`config.mk`:
```
export PLATFORM = asap7
export DESIGN_NAME = wall_follower_fsm
export DESIGN_NICKNAME = d
export VERILOG_FILES = /design/src/rtl/wall_follower_fsm.sv
export SDC_FILE = /design/constraint.sdc
export NUM_CORES = 1
export LEC_CHECK = 0
export BUFFER_PORTS_ARGS = -buffer_cell BUFx2_ASAP7_75t_R
export CAP_MARGIN = 20
export CORE_AREA = 2 2 6.1 6.3
export CORNER = BC
export CTS_BUF_LIST = BUFx8_ASAP7_75t_R BUFx16f_ASAP7_75t_R
export DETAILED_ROUTE_END_ITERATION = 16
export DIE_AREA = 0 0 8.1 8.3
export GPL_TIMING_DRIVEN = 0
export PLACE_DENSITY = 0.57
export SLEW_MARGIN = 20
export SYNTH_ARGS = -nofsm -noshare
export SYNTH_HDL_FRONTEND = slang
export SYNTH_SLANG_ARGS = --single-unit
```
`constraint.sdc`:
```
# times in ps, capacitances in fF
create_clock -name clk -period 420 [get_ports clk]
set_clock_uncertainty 10 [all_clocks]
set_input_delay 63 -clock clk [delete_from_list [all_inputs] [get_ports clk]]
set_output_delay 63 -clock clk [all_outputs]
set_load 1 [all_outputs]
```
`src/rtl/wall_follower_fsm.sv`:
```
// Left-hand wall follower: Moore FSM from front/left sensors to (front, turn) motion commands.
// One registered step from sensor sample to command; no backpressure, sensors are sampled every cycle.
module wall_follower_fsm #(
    parameter int LOST_LIMIT = 4
) (
    input  logic clk,
    input  logic rst_n,
    input  logic front_sensor,
    input  logic left_sensor,
    output logic front,
    output logic turn
);

    localparam int CW = (LOST_LIMIT < 2) ? 1 : $clog2(LOST_LIMIT + 1);

    localparam logic [2:0] IDLE   = 3'd0;
    localparam logic [2:0] SEARCH = 3'd1;
    localparam logic [2:0] FOLLOW = 3'd2;
    localparam logic [2:0] ROTATE = 3'd3;
    localparam logic [2:0] CORNER = 3'd4;

    localparam logic [CW-1:0] CNT_LAST = CW'(LOST_LIMIT - 1);

    logic [2:0]    state;
    logic [2:0]    state_next;
    logic [CW-1:0] cnt;
    logic [CW-1:0] cnt_next;

    // The counter only carries a value while staying in CORNER; every other
    // path (including entry into CORNER) leaves it at zero.
    always_comb begin
        state_next = IDLE;
        cnt_next   = '0;
        case (state)
            IDLE, SEARCH, ROTATE: begin
                if (front_sensor)      state_next = ROTATE;
                else if (left_sensor)  state_next = FOLLOW;
                else                   state_next = SEARCH;
            end
            FOLLOW: begin
                if (front_sensor)      state_next = ROTATE;
                else if (left_sensor)  state_next = FOLLOW;
                else                   state_next = CORNER;
            end
            CORNER: begin
                if (front_sensor)          state_next = ROTATE;
                else if (left_sensor)      state_next = FOLLOW;
                else if (cnt == CNT_LAST)  state_next = SEARCH;
                else begin
                    state_next = CORNER;
                    cnt_next   = cnt + CW'(1);
                end
            end
            default: state_next = IDLE;
        endcase
    end

    always_ff @(posedge clk or negedge rst_n) begin
        if (!rst_n) begin
            state <= IDLE;
            cnt   <= '0;
        end else begin
            state <= state_next;
            cnt   <= cnt_next;
        end
    end

    // Commands depend on the state register alone, so reset clears them at once.
    always_comb begin
        front = 1'b0;
        turn  = 1'b0;
        case (state)
            SEARCH, FOLLOW: front = 1'b1;
            ROTATE:         turn  = 1'b1;
            CORNER: begin
                front = 1'b1;
                turn  = 1'b1;
            end
            default: begin
                front = 1'b0;
                turn  = 1'b0;
            end
        endcase
    end

endmodule

```
# Word-level counts from Yosys, hierarchy flattened
# Cells that the tools add are included.
dict set report word_totals {
  register_bits 6
  in_bits 4
  mem_bits_rw 0
  romBits 0
  latchBits 0
  mem_count 0
  wordCells 26
}
dict set report op_classes {
  magnitude_cmp 0
  shifts 0
  n_reduce_logical 4
  n_addsub 1
  multipliers 0
  eq_ne 5
  n_div 0
  muxes 14
  n_bitwise 0
}
# operator count
set op_table {}
lappend op_table {{3-bit two-way mux} 9}
lappend op_table {{3-bit by 2-bit == test with 1-bit output (second input constant)} 3}
lappend op_table {{3-bit case mux with 3 select lines} 1}
lappend op_table {{3-bit OR reduction} 2}
lappend op_table {{2-bit two-way mux} 2}
lappend op_table {{3-bit by 1-bit adder with 3-bit output (second input constant)} 1}
lappend op_table {{3-bit by 1-bit == test with 1-bit output (second input constant)} 1}
lappend op_table {{3-bit == test (second input constant)} 1}
lappend op_table {{3-bit logical NOT} 1}
lappend op_table {{1-bit two-way mux} 2}
lappend op_table {{2-bit OR reduction} 1}

# Depth between registers and ports, before layout
dict set report depth {
  ltp_word 5
  ltp_mapped 4
}

# Least setup slack after synthesis
# No wires, ideal clock.
dict set report synth_path {
  kind {register to output}
  start {reg state[2]}
  end {out front}
  slack_ps 244.1
  arrival_time_ps 102.9
  required_time_ps 347.0
  path_stages_with_launch 4
  cell_sequence {DFFASRHQNx1 INVx2 AND3x2 AO21x1}
}
dict set report synth_between {
  elab_chain_len 3
  word_cells_on_any_way 5
  classes_between {3 x eq/ne; 1 x mux; 1 x reduce/logical}
}
# element line_no
set synth_lines {}
lappend synth_lines {{from (decl)} 24} ;# logic [2:0] state;
lappend synth_lines {{from (signal assigned)} 63} ;# state <= state_next;
lappend synth_lines {{3-bit == test, or another cell as far along} 72} ;# case (state)
lappend synth_lines {{3-bit OR reduction (no line) *} n/a}
lappend synth_lines {{1-bit two-way mux *} 72}
lappend synth_lines {{to (decl)} 10} ;# output logic front,
# Mark *: on every way between the ends. The rest lies on a longest branch, timed or not.

# Final worst setup path
dict set report layout_path {
  start {reg state[2]}
  end {out turn}
}
dict set report layout_between {
  elab_chain_len 3
  word_cells_on_any_way 4
  classes_between {2 x eq/ne; 1 x mux; 1 x reduce/logical}
}
# element line_no
set layout_lines {}
lappend layout_lines {{3-bit == test or 3-bit by 2-bit == test with 1-bit output (tied branches)} 72}
lappend layout_lines {{2-bit OR reduction (no line) *} n/a}
lappend layout_lines {{1-bit two-way mux *} 72}
lappend layout_lines {{to (decl)} 11} ;# output logic turn
# Marked as above.

==> impl_metrics.ini <==
[finish]
drive_above_1_share_pct = 36.73
nets = 55
areaGrowthSynthToFinish_pct = 40.01
antenna_cells = 0

[drt]
dr_total_vias = 318
drt-initial-drc-count = 1
dr.pass1.iters = 2
drt-total-wl_um = 79
via_per_inst = 4.025
wl_m3_um = 39
m2Wirelength_um = 27
ant_nets = 0
route.m4.wl_um = 0
route.top_layer_used = M5
drc = 0
wl_per_cell_um = 1.000

[min_path]
hp-class = input pin to async pin

[global_routing]
grt_usage_pct = 1.786
gr-total-overflow = 0
grt_start_max_net_pins = 8
grt_pass1_vias = 340
grt_pass1_wl_um = 138

[logic_synthesis]
syn_avg_cell_area_um2 = 0.1377
synth_xor_area_share_pct = 6.471
synth_commonest_cells = AO21x1, DFFASRHQNx1, INVx1, NOR2x1, NAND2x1
ys.flop_type = DFFASRHQNx1
synth_top_cell_by_area = DFFASRHQNx1
netlist_instances = 36
synthTopCellsByArea = DFFASRHQNx1, AO21x1, NOR2x1
post_synth_and_or_nand_nor_area_fraction_pct = 19.71
synth_compound_area_share_pct = 19.41
ys_seq_area_share_pct = 45.88
async_flop_share_pct = 100.0
synth_comb_area_leader = simple AND/OR/NAND/NOR gates
yosys.area_share.adder_pct = 0
synthesis.area_um2 = 4.957
ys_types = 14
synth_top_area_share_pct = 45.88
ys_ff_latch = 6
ys_warn_count = 1

[critical_path]
worstSetupPathType = flip-flop to output pin
rr_startpoint = state[2]
reg2reg_to = cnt[2]
endpoint = turn
r2r_cells = 4
worstPathRequired_ps = 347
rrSetupSlack_ps = 263
crit_fanout = 7
slowest_stage = DFFASRHQNx1
slowest_delay_ps = 58
cp-end-kind = output pin
start_kind = flip-flop
cp-startpoint = state[2]
path_cells = INVx2 -> AND3x2 -> AO21x1 -> BUFx2
crit_arrival_ps = 156

[pwr]
power.share.clock_pct = 56.2
leakage_nw = 3.052
p_seq_share_pct = 23.8
power_density_mw_per_mm2 = 10340
p_sw_w = 0.00001587
switching_share_pct = 22.11
total_power_w = 0.00007178
power.internal_w = 0.00005591
combPwrFrac_pct = 20.0
peakVddDrop_v = 0.002453

[run]
maxCapViolCount = 0

[clock_network]
cts_resized = 0
clockBufferDepth = 2
clkTransAtPathRegs_ps = 7
cts_tree = built
cts_hold_buf = 0
clock-sinks = 6
cts_htree_levels = 1
cts-root-buf = BUFx8
cts_setup_buffers = 0
numCtsBuffers = 3
clock_latency_ps = 31

[timing]
slew_violations = 0
setup-violations-final = 0
hold_viol = 0
slew_headroom_pct = 84.42
timing.fmax_mhz = 4375
final.setup.tns_ps = 0
tightest_slew_ps = 49.84
rsz0062_at_grt = no
period_needed_ps = 228.6
timing.final.crit_share_pct = 54.42

[placed_design]
dp_hpwl_um = 66
gp_congestion = 0.4648
port_buffers = 5

[floorplan]
top_level_ports = 6
fp.dieW_um = 8.100
dieArea_um2 = 67.23
core_um2 = 16.18
rows = 15
die_h_um = 8.300
initial_core_util_pct = 30.63

[outcome]
status = finished clean
placed cells by master, fill, tap and decap left out, drive strengths merged:
cell type	count
AND2	1
AND3	3
AO21	6
BUF	9
DFFASRHQN	6
INV	5
NAND2	3
NOR2	4
OA21	2
OA211	2
TIEHI	6
XOR2	2
routing by layer:
layer	track usage [%]	vias up
M4	0.2400	9
M7	0	-
M6	0	0
M2	2.911	160
M1	-	136
M3	3.157	13
M5	2.676	0
power groups by stage:
| stage | Combinational, W | Sequential, W | Clock [W] |
|---|---|---|---|
| finish | 0.0000143 | 0.0000171 | 0.0000404 |
| global route | 0.0000151 | 0.0000172 | 0.0000417 |
| CTS | 0.0000145 | 0.0000171 | 0.0000407 |
| detailed placement | 0.0000145 | 0.0000173 | 0 |
| global placement | 0.0000144 | 0.0000173 | 0 |
| floorplan | 0.0000108 | 0.0000171 | 0 |
flip-flops by register name (all words and copies together) (netlist names):
name   cells
cnt        3
state      3
worst min-delay path by stage:
| stage | start | depth (start not counted) | endpoint |
|---|---|---|---|
| after floorplan | rst_n | 0 | cnt[0] |
| after global placement | cnt[0] | 1 | cnt[0] |
| after detailed placement | cnt[0] | 1 | cnt[0] |
| after CTS | rst_n | 1 | cnt[0] |
| after global routing | rst_n | 1 | state[0] |
| final | rst_n | 1 | cnt[1] |
critical path, delay by kind of cell, from the launching register on:
family / cells / cell delay [ps]
AO/OA/AOI/OAI: 1 / 13
buffers and inverters: 2 / 25
AND/OR/NAND/NOR: 1 / 27
flip-flops: 1 / 58
kinds of logic after synthesis:
| kind of cell | after synthesis |
|---|---|
| other | 1 |
| AOI/OAI and AO/OA | 10 |
| DFF | 6 |
| xor gates and xnor gates | 2 |
| and+or+nand+nor | 11 |
| buffers and inverters | 6 |
through the flow:
stage               std cells  setup WS [ps]  hold WS [ps]  utilization, %  cell area, µm²
CTS                        79          191.0         18.61           42.88           6.940
global placement           76          224.1         40.95           39.64           6.415
detailed placement         76          224.0         41.19           39.64           6.415
finish                     79          191.4         18.71           42.88           6.940
global route               79          186.1         19.47           42.88           6.940
floorplan                  41          244.1         36.10               -           5.176
layout make-up:
type	instances	area (µm²)
Buffer	1	0.1458
Timing Repair Buffer	5	0.3645
Tie cell	6	0.2624
Clock buffer	3	0.5249
Inverter	5	0.2333
Tap cell	30	0.8748
Multi-Input combinational cell	23	2.260
Fill cell	97	9.244
Sequential cell	6	2.274
No activity file was read; power rests on OpenSTA's default activity.
